--- src/rtl/strobe_divider_chain.sv ---
// rtl/strobe_divider_chain.sv - cascaded programmable enable-strobe divider with burst mode
module strobe_divider_chain #(
  parameter int NUM_STAGES    = 3,
  parameter int CNT_W         = 5,
  parameter int BURST_W       = 8,
  parameter int DEFAULT_LIMIT = 7
) (
  input  logic                        clk,
  input  logic                        reset,
  input  logic                        en,
  input  logic                        en_in,
  input  logic                        load,
  input  logic [NUM_STAGES*CNT_W-1:0] div_limit,
  input  logic                        mode,
  input  logic                        start,
  input  logic [BURST_W-1:0]          burst_len,
  output logic [NUM_STAGES-1:0]       strobe_out,
  output logic [NUM_STAGES*CNT_W-1:0] count,
  output logic                        busy,
  output logic                        done
);

  typedef enum logic {IDLE = 1'b0, RUN = 1'b1} state_t;

  state_t               state, state_n;
  logic [BURST_W-1:0]   remaining, remaining_n;
  logic                 done_n;
  logic                 clr_cnt;
  logic                 act;
  logic                 last_fire;
  logic [CNT_W-1:0]     cnt [NUM_STAGES];
  logic [CNT_W-1:0]     lim [NUM_STAGES];
  logic [NUM_STAGES-1:0] tick;
  logic [NUM_STAGES-1:0] wrap;

  // Global gate: in burst mode the chain only advances while a burst is running.
  assign act = en & (~mode | (state == RUN));

  // Ripple the tick down the chain; each stage wraps when it sees a tick at its limit.
  always_comb begin
    logic t;
    t    = act & en_in;
    tick = '0;
    wrap = '0;
    for (int k = 0; k < NUM_STAGES; k++) begin
      tick[k] = t;
      wrap[k] = t & (cnt[k] == lim[k]);
      t       = wrap[k];
    end
  end

  // Strobes are zero-latency copies of the wraps, hidden during load and reset.
  assign strobe_out = wrap & ~{NUM_STAGES{load | reset}};
  assign last_fire  = strobe_out[NUM_STAGES-1];

  // Expose counters packed the same way as div_limit.
  always_comb begin
    count = '0;
    for (int k = 0; k < NUM_STAGES; k++) begin
      count[k*CNT_W +: CNT_W] = cnt[k];
    end
  end

  // Limit shadow registers, replaced wholesale on load.
  always_ff @(posedge clk or posedge reset) begin
    if (reset) begin
      for (int k = 0; k < NUM_STAGES; k++) lim[k] <= CNT_W'(DEFAULT_LIMIT);
    end else if (load) begin
      for (int k = 0; k < NUM_STAGES; k++) lim[k] <= div_limit[k*CNT_W +: CNT_W];
    end
  end

  // Stage counters: cleared by load or burst start, otherwise count ticks modulo limit+1.
  always_ff @(posedge clk or posedge reset) begin
    if (reset) begin
      for (int k = 0; k < NUM_STAGES; k++) cnt[k] <= '0;
    end else if (load || clr_cnt) begin
      for (int k = 0; k < NUM_STAGES; k++) cnt[k] <= '0;
    end else begin
      for (int k = 0; k < NUM_STAGES; k++) begin
        if (tick[k]) cnt[k] <= wrap[k] ? '0 : cnt[k] + CNT_W'(1);
      end
    end
  end

  // Burst FSM state, remaining count and done pulse registers.
  always_ff @(posedge clk or posedge reset) begin
    if (reset) begin
      state     <= IDLE;
      remaining <= '0;
      done      <= 1'b0;
    end else begin
      state     <= state_n;
      remaining <= remaining_n;
      done      <= done_n;
    end
  end

  // Burst FSM next state: start loads the length, final-stage strobes count it down.
  always_comb begin
    state_n     = state;
    remaining_n = remaining;
    done_n      = 1'b0;
    clr_cnt     = 1'b0;
    case (state)
      IDLE: begin
        if (mode && start) begin
          clr_cnt     = 1'b1;
          remaining_n = burst_len;
          if (burst_len == '0) done_n = 1'b1;
          else                 state_n = RUN;
        end
      end
      RUN: begin
        if (!mode) begin
          state_n = IDLE;
        end else if (last_fire) begin
          remaining_n = remaining - BURST_W'(1);
          if (remaining == BURST_W'(1)) begin
            state_n = IDLE;
            done_n  = 1'b1;
          end
        end
      end
      default: state_n = IDLE;
    endcase
  end

  assign busy = (state == RUN);

endmodule

--- config.mk ---
export PLATFORM = ihp-sg13g2
export DESIGN_NAME = strobe_divider_chain
export DESIGN_NICKNAME = d
export VERILOG_FILES = /design/src/rtl/strobe_divider_chain.sv
export SDC_FILE = /design/constraint.sdc
export NUM_CORES = 1
export LEC_CHECK = 0
export BUFFER_PORTS_ARGS = -buffer_cell sg13g2_buf_2
export CAP_MARGIN = 20
export CORE_ASPECT_RATIO = 1.2
export CORE_MARGIN = 24
export CORE_UTILIZATION = 40
export DETAILED_ROUTE_END_ITERATION = 8
export GPL_TIMING_DRIVEN = 0
export PLACE_DENSITY = 0.61
export SYNTH_ARGS = -nofsm -noshare
export SYNTH_HDL_FRONTEND = slang
export SYNTH_SLANG_ARGS = --single-unit
--- constraint.sdc ---
create_clock -name clk -period 1.85 [get_ports clk]
set_input_delay 0.2775 -clock clk [delete_from_list [all_inputs] [get_ports clk]]
set_output_delay 0.2775 -clock clk [all_outputs]
set_load 0.01 [all_outputs]
==> results of run 1 <==
registers in the layout (all words and copies together), names as in the netlist:
signal,cells
done,1
count,15
remaining,8
lim,15
busy,1
critical path, stage by stage (launching register included):
cell and delay, ns:
dfrbpq_2 0.21, xnor2_1 0.11, nor4_2 0.16, and3_1 0.16, buf_8 0.08, buf_4 0.10, and2_2 0.11, and2_1 0.11
and2_1 0.09, buf_2 0.08
placed cells by master, fill, tap and decap left out, drive strengths merged, types with 6 or more instances in the layout:
master,synthesis,routed
xor2,12,12
and3,7,7
nor4,9,9
o21ai,13,13
xnor2,7,7
and2,6,6
dfrbpq,40,40
nor2,28,28
inv,15,15
nand2,13,13
a21oi,19,19
mux2,11,11
nor3,11,11
buf,10,90
layer usage:
metal / GRT usage (%) / share of wire [%] / up-vias
Metal3: 7.98 / 41 / 29
Metal4: 0 / 1.0 / 0
Metal5: 0 / 0 / -
Metal2: 15.2 / 58 / 870
Metal1: - / - / 1026
layout make-up:
| type | instances | area (um^2) |
|---|---|---|
| fill | 595 | 4860 |
| sequential | 40 | 1970 |
| multi-input combinational | 172 | 1870 |
| timing repair buffer | 71 | 633 |
| clock buffer | 9 | 131 |
| buffer | 10 | 107 |
| inverter | 15 | 83.5 |
power groups by stage:
stage / Clock (mW) / Combinational [mW] / Sequential, mW
floorplan: 0 / 0.107 / 1.27
global placement: 0 / 0.153 / 1.28
detailed placement: 0 / 0.166 / 1.28
CTS: 0.386 / 0.169 / 1.26
global route: 0.420 / 0.193 / 1.27
finish: 0.376 / 0.171 / 1.26
metrics by stage:
step	hold slack, ns	TNS (ns)
2_1_floorplan	0.282	0
3_3_place_gp	0.295	0
3_5_place_dp	0.299	-0.234
4_1_cts	0.173	0
5_1_grt	0.162	0
6_report	0.180	0
cells in the mapped netlist, drive strengths merged:
cell,count,area [um^2]
xor2,12,174
mux2,11,200
nor4,9,142
and4,1,16.3
nand4,5,54.4
dfrbpq,40,1960
nand2b,4,36.3
and3,7,88.9
nor2b,5,45.4
nor2,28,210
o21ai,13,118
nand3,5,45.4
or3,3,38.1
nand2,13,94.3
a21o,1,12.7
nand3b,3,38.1
a221oi,4,58.1
nor3,11,114
buf,10,107
xnor2,7,102
and2,6,54.4
a22oi,4,43.4
or2,1,9.07
a21oi,19,172
inv,15,81.6
worst min path at each step:
stage	endpoint	slack [ns]	cells after the start
2_1_floorplan	lim[1]	0.28	2
3_3_place_gp	lim[5]	0.29	2
3_5_place_dp	lim[0]	0.30	2
4_1_cts	lim[1]	0.17	2
5_1_grt	lim[12]	0.16	2
6_report	lim[12]	0.18	2
logic make-up after synthesis:
logic type      share of synthesized area (%)
simple gates                             24.6
buf+inv                                  4.70
xor+xnor                                 6.87
flops                                    48.8
mux                                      4.97
compound gates                           10.1
what timing repair did:
action                                  in CTS  in global routing
pin swaps                                    0                  5
setup buffers                                0                  6
resized for setup                            4                 12
endpoints found under the setup margin       6                  6
==> summary.md, run 1 <==
| Metric | Value |
|---|---|
| Initial DRC count | 106 |
| Initial antenna violation count | 0 |
| Dpl cells | 302 |
| Worst skew pair latency | 0.23 ns |
| Largest vdd supply drop | 0.00340 V |
| GRT Total Usage | 5.56% |
| IO Port Bufs | 48 |
| Crit-path max FO | 8 |
| Startpoint types | register |
| Worst Tran Pin Value | 0.255 ns |
| RSZ-0062 raised after global routing | no |
| Max Freq | 580 MHz |
| Max cap viols | 0 |
| Yosys reg bits | 40 |
| Crit. Startpoint | count[1] |
| Global-route wire length before repair | 13400 um |
| Starting density of the core | 41.6% |
| Tapcells | 0 |
| Seq/Total Area, Yosys | 48.8% |
| Setup Skew | 0.00479 ns |
| Metal4 wire len | 86 um |
| Total CTS buffers | 9 |
| Pre-CTS WS | -0.0770 ns |
| Flop2flop setup slack | 0.21 ns |
| P_leak | 323 nW |
| Fraction of layout cells with a size suffix above 1 | 25.9% |
| Worst EP arrival | 1.45 ns |
| WL final | 8430 um |
| Die H | 158 um |
| Setup Viol. Count Final | 0 |
| Post-layout instance count excluding filler cells | 317 |
| Syn-to-layout area delta | 19.4% |
| CTS sink cnt | 40 |
| Total gr overflow | 0 |
| CTS clk-pin slew, worst paths | 0.04 ns |
| Hold Crit Start | div_limit[2] |
| Syn_nets | 267 |
| Part of the cycle the worst path needs | 93.3% |
| Vias | 1925 |
| Pins over their fanout limit | 0 |
| YS warnings | 1 |
| Total core area | 9650 um^2 |
| Dpl cell area | 4570 um^2 |
| Largest net degree at the start of global routing | 9 |
| Clock Power Share | 20.7% |
| R2R Path Start | count[1] |
| Hold Fails Final Rpt | 0 |
| DRC | 0 |
| H-tree Lvls | 3 |
| Nets | 349 |
| Fin crit period | 1.73 ns |
| Worst endpoint required time | 1.57 ns |
| DP Wirelength | 6650 um |
| Vias in the first global route | 2057 |
| Worst Setup EP | strobe_out[2] |
| Avg Vias per Cell | 6.07 |
| PD cells | 378 nW/um^2 |
| Syn avg cell area | 16.9 um^2 |
| Critical path capture point type | output port |
| Chip Width | 139 um |
| Final core occ | 49.7% |
| Die area | 22000 um^2 |
| Final WS setup | 0.125 ns |
| Number of hold buffers added after cts | 0 |
| Status | complete, no violations |
| Terminus of the critical flop-to-flop path | remaining[1] |
| Switching power | 0.321 mW |
| Synth cell types | 31 |
| Clock Root Buffer | buf_4 |
| Hold Path Class | input port to register |
| IO Count | 50 |
| Antenna-violating nets left | 0 |
| Wire length per cell | 26.6 um |
| Internal power | 1.49 mW |
| Slew Limit Fails | 0 |
| FP Rows | 28 |
| Power consumption | 1.81 mW |
| Metal3 wire len | 3480 um |
| Diode count | 0 |
| Sw Ratio | 17.7% |
| Cells after Synth | 237 |
| Detailed Routing Iterations Pass 1 | 4 |
| Syn Std Cell Area | 4020 um^2 |
| Final instance area | 4800 um^2 |
| Worst r2r path cells | 10 |
| Final GP Congestion | 0.516 |
| Logic gate share of total power | 9.5% |
| CTS tree | done |
| Critical path type | register to output port |
| Sequential Power Share | 69.8% |
| Bufs on Longest Clock Path | 2 |
| Slew headroom | 89.8% |
| Metal2 Wirelength | 4850 um |
Power figures use the tool's default switching activity.
==> run 2: changes to the inputs <==
PLACE_DENSITY = 0.63   (was 0.61)
clock period = 1.4 ns   (was 1.85 ns; I/O delays follow)
==> run 2 against run 1 <==
  * The flow now finishes with violations (setup timing)
  * First-iteration DRC count is 3.8% higher
  * Highest routed layer unchanged
  * Routed wire length up 2.5%
  * Sequential power up 33%
  * Core utilization increased by 2.0 points
  * Clock skew down 0.0029 ns
  * Flip-flop and latch count is the same
  * Final cell count is 5.4% higher
==> summary.md, run 2 (synthesis gave the netlist of run 1 again) <==
| Metric | Value |
|---|---|
| Status | finished with violations |
| Failing checks | setup timing |
| Vias | 1968 |
| Avg Vias per Cell | 5.89 |
| Critical path type | register to output port |
| Final instance area | 4990 um^2 |
| Vias in the first global route | 2058 |
| H-tree Lvls | 3 |
| DP Wirelength | 6750 um |
| P_leak | 316 nW |
| Largest vdd supply drop | 0.00486 V |
| Die H | 158 um |
| Setup Skew | 0.00193 ns |
| Setup Viol. Count Final | 10 |
| Initial antenna violation count | 0 |
| Setup tns final | -0.426 ns |
| Fin crit period | 1.48 ns |
| RSZ-0062 raised after global routing | yes |
| Startpoint types | register |
| Initial DRC count | 110 |
| Crit. Startpoint | count[4] |
| Final WS setup | -0.0798 ns |
| Hold Path Class | input port to register |
| Total gr overflow | 0 |
| Tapcells | 0 |
| CTS tree | done |
| Worst EP arrival | 1.27 ns |
| DRC | 0 |
| Wire length per cell | 25.8 um |
| GRT Total Usage | 5.50% |
| WL final | 8630 um |
| R2R Path Start | count[4] |
| Max Freq | 676 MHz |
| Hold Crit Start | div_limit[12] |
| FP Rows | 28 |
| IO Count | 50 |
| Bufs on Longest Clock Path | 2 |
| Max cap viols | 0 |
| Critical path capture point type | output port |
| Global-route wire length before repair | 13200 um |
| Largest net degree at the start of global routing | 9 |
| Nets | 366 |
| Worst Tran Pin Value | 0.239 ns |
| Commonest non-fill, non-tap cell in the layout | buf_2 |
| Dpl cell area | 4570 um^2 |
| Pins over their fanout limit | 0 |
| Slew Limit Fails | 0 |
| Detailed Routing Iterations Pass 1 | 4 |
| Total CTS buffers | 9 |
| Clock Root Buffer | buf_4 |
| Fill count | 573 |
| Crit-path max FO | 3 |
| CTS sink cnt | 40 |
| Total core area | 9650 um^2 |
| Antenna-violating nets left | 0 |
| Diode count | 0 |
| Hold Fails Final Rpt | 0 |
| Final GP Congestion | 0.506 |
| Slew headroom | 90.5% |
| CTS clk-pin slew, worst paths | 0.04 ns |
| Starting density of the core | 41.6% |
| Hold slack | 0.113 ns |
| IO Port Bufs | 48 |
| Fraction of layout cells with a size suffix above 1 | 27.8% |
| PD cells | 479 nW/um^2 |
| Part of the cycle the worst path needs | 106% |
| Worst skew pair latency | 0.23 ns |
| Chip Width | 139 um |
| Syn-to-layout area delta | 24.2% |
| Worst endpoint required time | 1.19 ns |
| Commonest cells after routing, fill and taps aside | 51 x buf_2, 39 x buf_1, 30 x dfrbpq_1, 26 x nor2_1, 18 x a21oi_1 |
| Die area | 22000 um^2 |
[run 2: cell count changes in the layout (fill, tap and decap cells not counted), sizes merged]
cell and delta:
buf +17
[run 2: through the flow]
stage / cells / power (mW) / worst slack [ns] / utilization [%]
4_1_cts: 325 / 2.40 / -0.126 / 50.7
3_3_place_gp: 285 / 1.89 / -0.131 / 46.1
6_report: 334 / 2.39 / -0.0798 / 51.7
2_1_floorplan: 237 / 1.82 / 0.0589 / -
5_1_grt: 334 / 2.49 / -0.167 / 51.7
3_5_place_dp: 301 / 1.91 / -0.517 / 47.3
[run 2: metal layers]
metal	vias to the layer above	wire length (um)	share of wire (%)	track usage [%]
Metal1	1063	-	-	-
Metal2	867	4850	56	14.8
Metal3	38	3550	41	7.95
Metal4	0	235	2.7	0.259
Metal5	-	0	0	0
[run 2: power by group]
| part | internal [mW] | switching, mW | total (mW) |
|---|---|---|---|
| sequential | 1.63 | 0.0455 | 1.67 |
| clock | 0.235 | 0.248 | 0.484 |
| combinational | 0.110 | 0.122 | 0.232 |
| total | 1.97 | 0.416 | 2.39 |
[run 2: timing repair]
action	CTS	global route
resized for setup	23	11
pin swaps	11	9
hold buffers	0	0
endpoints found under the setup margin	23	23
setup buffers	17	10
[run 2: final cells by class]
cell class | count | area, um^2 | share of cell area [%]
Multi-Input combinational cell | 172 | 1890 | 37.8
Clock buffer | 9 | 131 | 2.62
Buffer | 9 | 90.7 | 1.82
Inverter | 15 | 83.5 | 1.67
Sequential cell | 40 | 1980 | 39.7
Timing Repair Buffer | 89 | 816 | 16.4
[run 2: worst paths after layout]
check,cells after the start,slack [ns],end
setup reg to reg,8,-0.08,remaining[4]
hold reg to reg,2,0.31,lim[11]
max in group asynchronous,5,0.35,lim[5]
setup / recovery,7,-0.08,strobe_out[2]
min in group asynchronous,2,0.24,remaining[7]
hold / removal,2,0.11,lim[2]
[run 2: worst max-delay path: stages (launching register included)]
cell	delay (ns)
dfrbpq_2	0.20
xor2_1	0.10
nor4_2	0.18
and3_2	0.19
and2_1	0.10
and2_1	0.10
and2_1	0.09
buf_2	0.08
==> run 3: changes to the inputs <==
CELL_PAD_IN_SITES_DETAIL_PLACEMENT = 1   (was unset)
CELL_PAD_IN_SITES_GLOBAL_PLACEMENT = 1   (was unset)
PLACE_DENSITY = 0.77   (was 0.63)
==> run 3 against run 2 <==
  * The flow still finishes with violations (setup timing)
  * Setup slack worse by 0.054 ns
  * Largest power group unchanged
  * Design area up 2.9%
  * Non-clock buffer count up 11
  * Register-to-register slack worse by 0.05 ns
  * Via count up 3.6%
  * Routed wire length up 12%
  * Flip-flop and latch count unchanged
  * Count of clock-buffer cells in the layout unchanged
  * Core utilization up 1.5 points
==> summary.md, run 3 (synthesis gave the netlist of run 1 again) <==
| Metric | Value |
|---|---|
| Die area | 22000 um^2 |
| Pins over their fanout limit | 0 |
| Bufs on Longest Clock Path | 2 |
| Total CTS buffers | 9 |
| Hold Path Class | input port to register |
| Flop2flop setup slack | -0.13 ns |
| Max cap viols | 0 |
| Startpoint types | register |
| Wire length per cell | 28.1 um |
| Largest net degree at the start of global routing | 9 |
| Worst path slowest cell | dfrbpq_2 |
| Critical path capture point type | register |
| Dpl cell area | 4570 um^2 |
| Nets | 377 |
| Delay-heaviest family, CP | simple AND/OR/NAND/NOR gates |
| Fin crit period | 1.53 ns |
| DRC | 0 |
| GRT Total Usage | 6.15% |
| Worst EP arrival | 1.63 ns |
| Commonest non-fill, non-tap cell in the layout | buf_2 |
| Tapcells | 0 |
| Worst endpoint required time | 1.49 ns |
| Detailed Routing Iterations Pass 1 | 4 |
| Final WS setup | -0.134 ns |
| Final instance area | 5130 um^2 |
| Crit-path max FO | 3 |
| Slew Limit Fails | 0 |
| Worst Tran Pin Value | 0.253 ns |
| CTS clk-pin slew, worst paths | 0.05 ns |
| Failing checks | setup timing |
| CTS sink cnt | 40 |
| Slew headroom | 89.9% |
| Max Freq | 652 MHz |
| Avg Vias per Cell | 5.91 |
| Worst r2r path cells | 9 |
| Worst Setup EP | remaining[4] |
| Total gr overflow | 0 |
| Global-route wire length before repair | 14700 um |
| Clock Root Buffer | buf_4 |
| Starting density of the core | 41.6% |
| Terminus of the critical flop-to-flop path | remaining[4] |
| Diode count | 0 |
| Die H | 158 um |
| Bufs and invs on worst path | 3 |
| Commonest cells after routing, fill and taps aside | 53 x buf_2, 47 x buf_1, 30 x dfrbpq_1, 25 x nor2_1, 16 x a21oi_1 |
| Vias in the first global route | 2134 |
| Initial antenna violation count | 0 |
| FP Rows | 28 |
| Critical path type | register to register |
| Pre-CTS WS | -0.515 ns |
| CP Cell Sequence | xor2_1, nor4_2, and3_1, buf_1, buf_2, and4_2, buf_1, mux2_1, a221oi_1 |
| Worst skew pair latency | 0.23 ns |
| P_leak | 276 nW |
| H-tree Lvls | 3 |
| Total core area | 9650 um^2 |
| Largest vdd supply drop | 0.00375 V |
| PD cells | 471 nW/um^2 |
| Hold Fails Final Rpt | 0 |
| Cell mode on critical path | buf_1 |
| Critical Path Stages | 9 |
| Initial DRC count | 115 |
| Status | finished with violations |
| RSZ-0062 raised after global routing | yes |
| Crit. Startpoint | count[4] |
| R2R Path Start | count[4] |
| Chip Width | 139 um |
| WL final | 9700 um |
| IO Port Bufs | 48 |
| Final GP Congestion | 0.512 |
| Antenna-violating nets left | 0 |
| CTS tree | done |
| Setup Viol. Count Final | 14 |
| Number of hold buffers added after cts | 0 |
| IO Count | 50 |
| Part of the cycle the worst path needs | 110% |
| WHS Path Cells | 2 |
| Vias | 2039 |
| Fill count | 670 |
| CP peak stage delay | 0.20 ns |
| Setup Skew | 0.00802 ns |
| Fraction of layout cells with a size suffix above 1 | 28.4% |
| DP Wirelength | 7190 um |
| Syn-to-layout area delta | 27.8% |
[run 3: metal layers]
layer,wire length [um],track usage (%)
Metal5,0,0
Metal4,156,0
Metal3,3950,8.97
Metal2,5580,16.6
[run 3: area by class of cell]
class / instances / area [um^2] / share of cell area, %
sequential: 40 / 1980 / 38.5
multi-input combinational: 172 / 1910 / 37.1
timing repair buffer: 100 / 947 / 18.5
clock buffer: 9 / 131 / 2.55
buffer: 9 / 90.7 / 1.77
inverter: 15 / 81.6 / 1.59
[run 3: timing repair]
item                                    in CTS  in global routing
setup buffers                               14                 25
hold endpoints to repair                     0                  0
resized for setup                           25                 17
pin swaps                                   10                 17
endpoints found under the setup margin      23                 23
[run 3: worst min-delay path by stage]
stage / startpoint / endpoint
floorplan: lim[1] / lim[1]
global placement: lim[5] / lim[5]
detailed placement: lim[6] / lim[6]
CTS: div_limit[1] / lim[11]
global route: div_limit[12] / lim[2]
finish: div_limit[1] / lim[11]
[run 3: power by group]
part / switching (mW) / internal [mW] / total, mW
combinational: 0.126 / 0.112 / 0.238
sequential: 0.0476 / 1.63 / 1.68
clock: 0.269 / 0.236 / 0.505
total: 0.442 / 1.98 / 2.42
[run 3: per-stage QoR]
| step | cells | power [mW] | hold WS (ns) | TNS [ns] | util, % |
|---|---|---|---|---|---|
| 2_1_floorplan | 237 | 1.82 | 0.282 | 0 | - |
| 3_3_place_gp | 285 | 1.89 | 0.294 | -5.10 | 46.1 |
| 3_5_place_dp | 301 | 1.91 | 0.303 | -5.94 | 47.3 |
| 4_1_cts | 323 | 2.43 | 0.0972 | -1.01 | 50.6 |
| 5_1_grt | 345 | 2.51 | 0.0830 | -2.44 | 53.2 |
| 6_report | 345 | 2.42 | 0.110 | -1.00 | 53.2 |
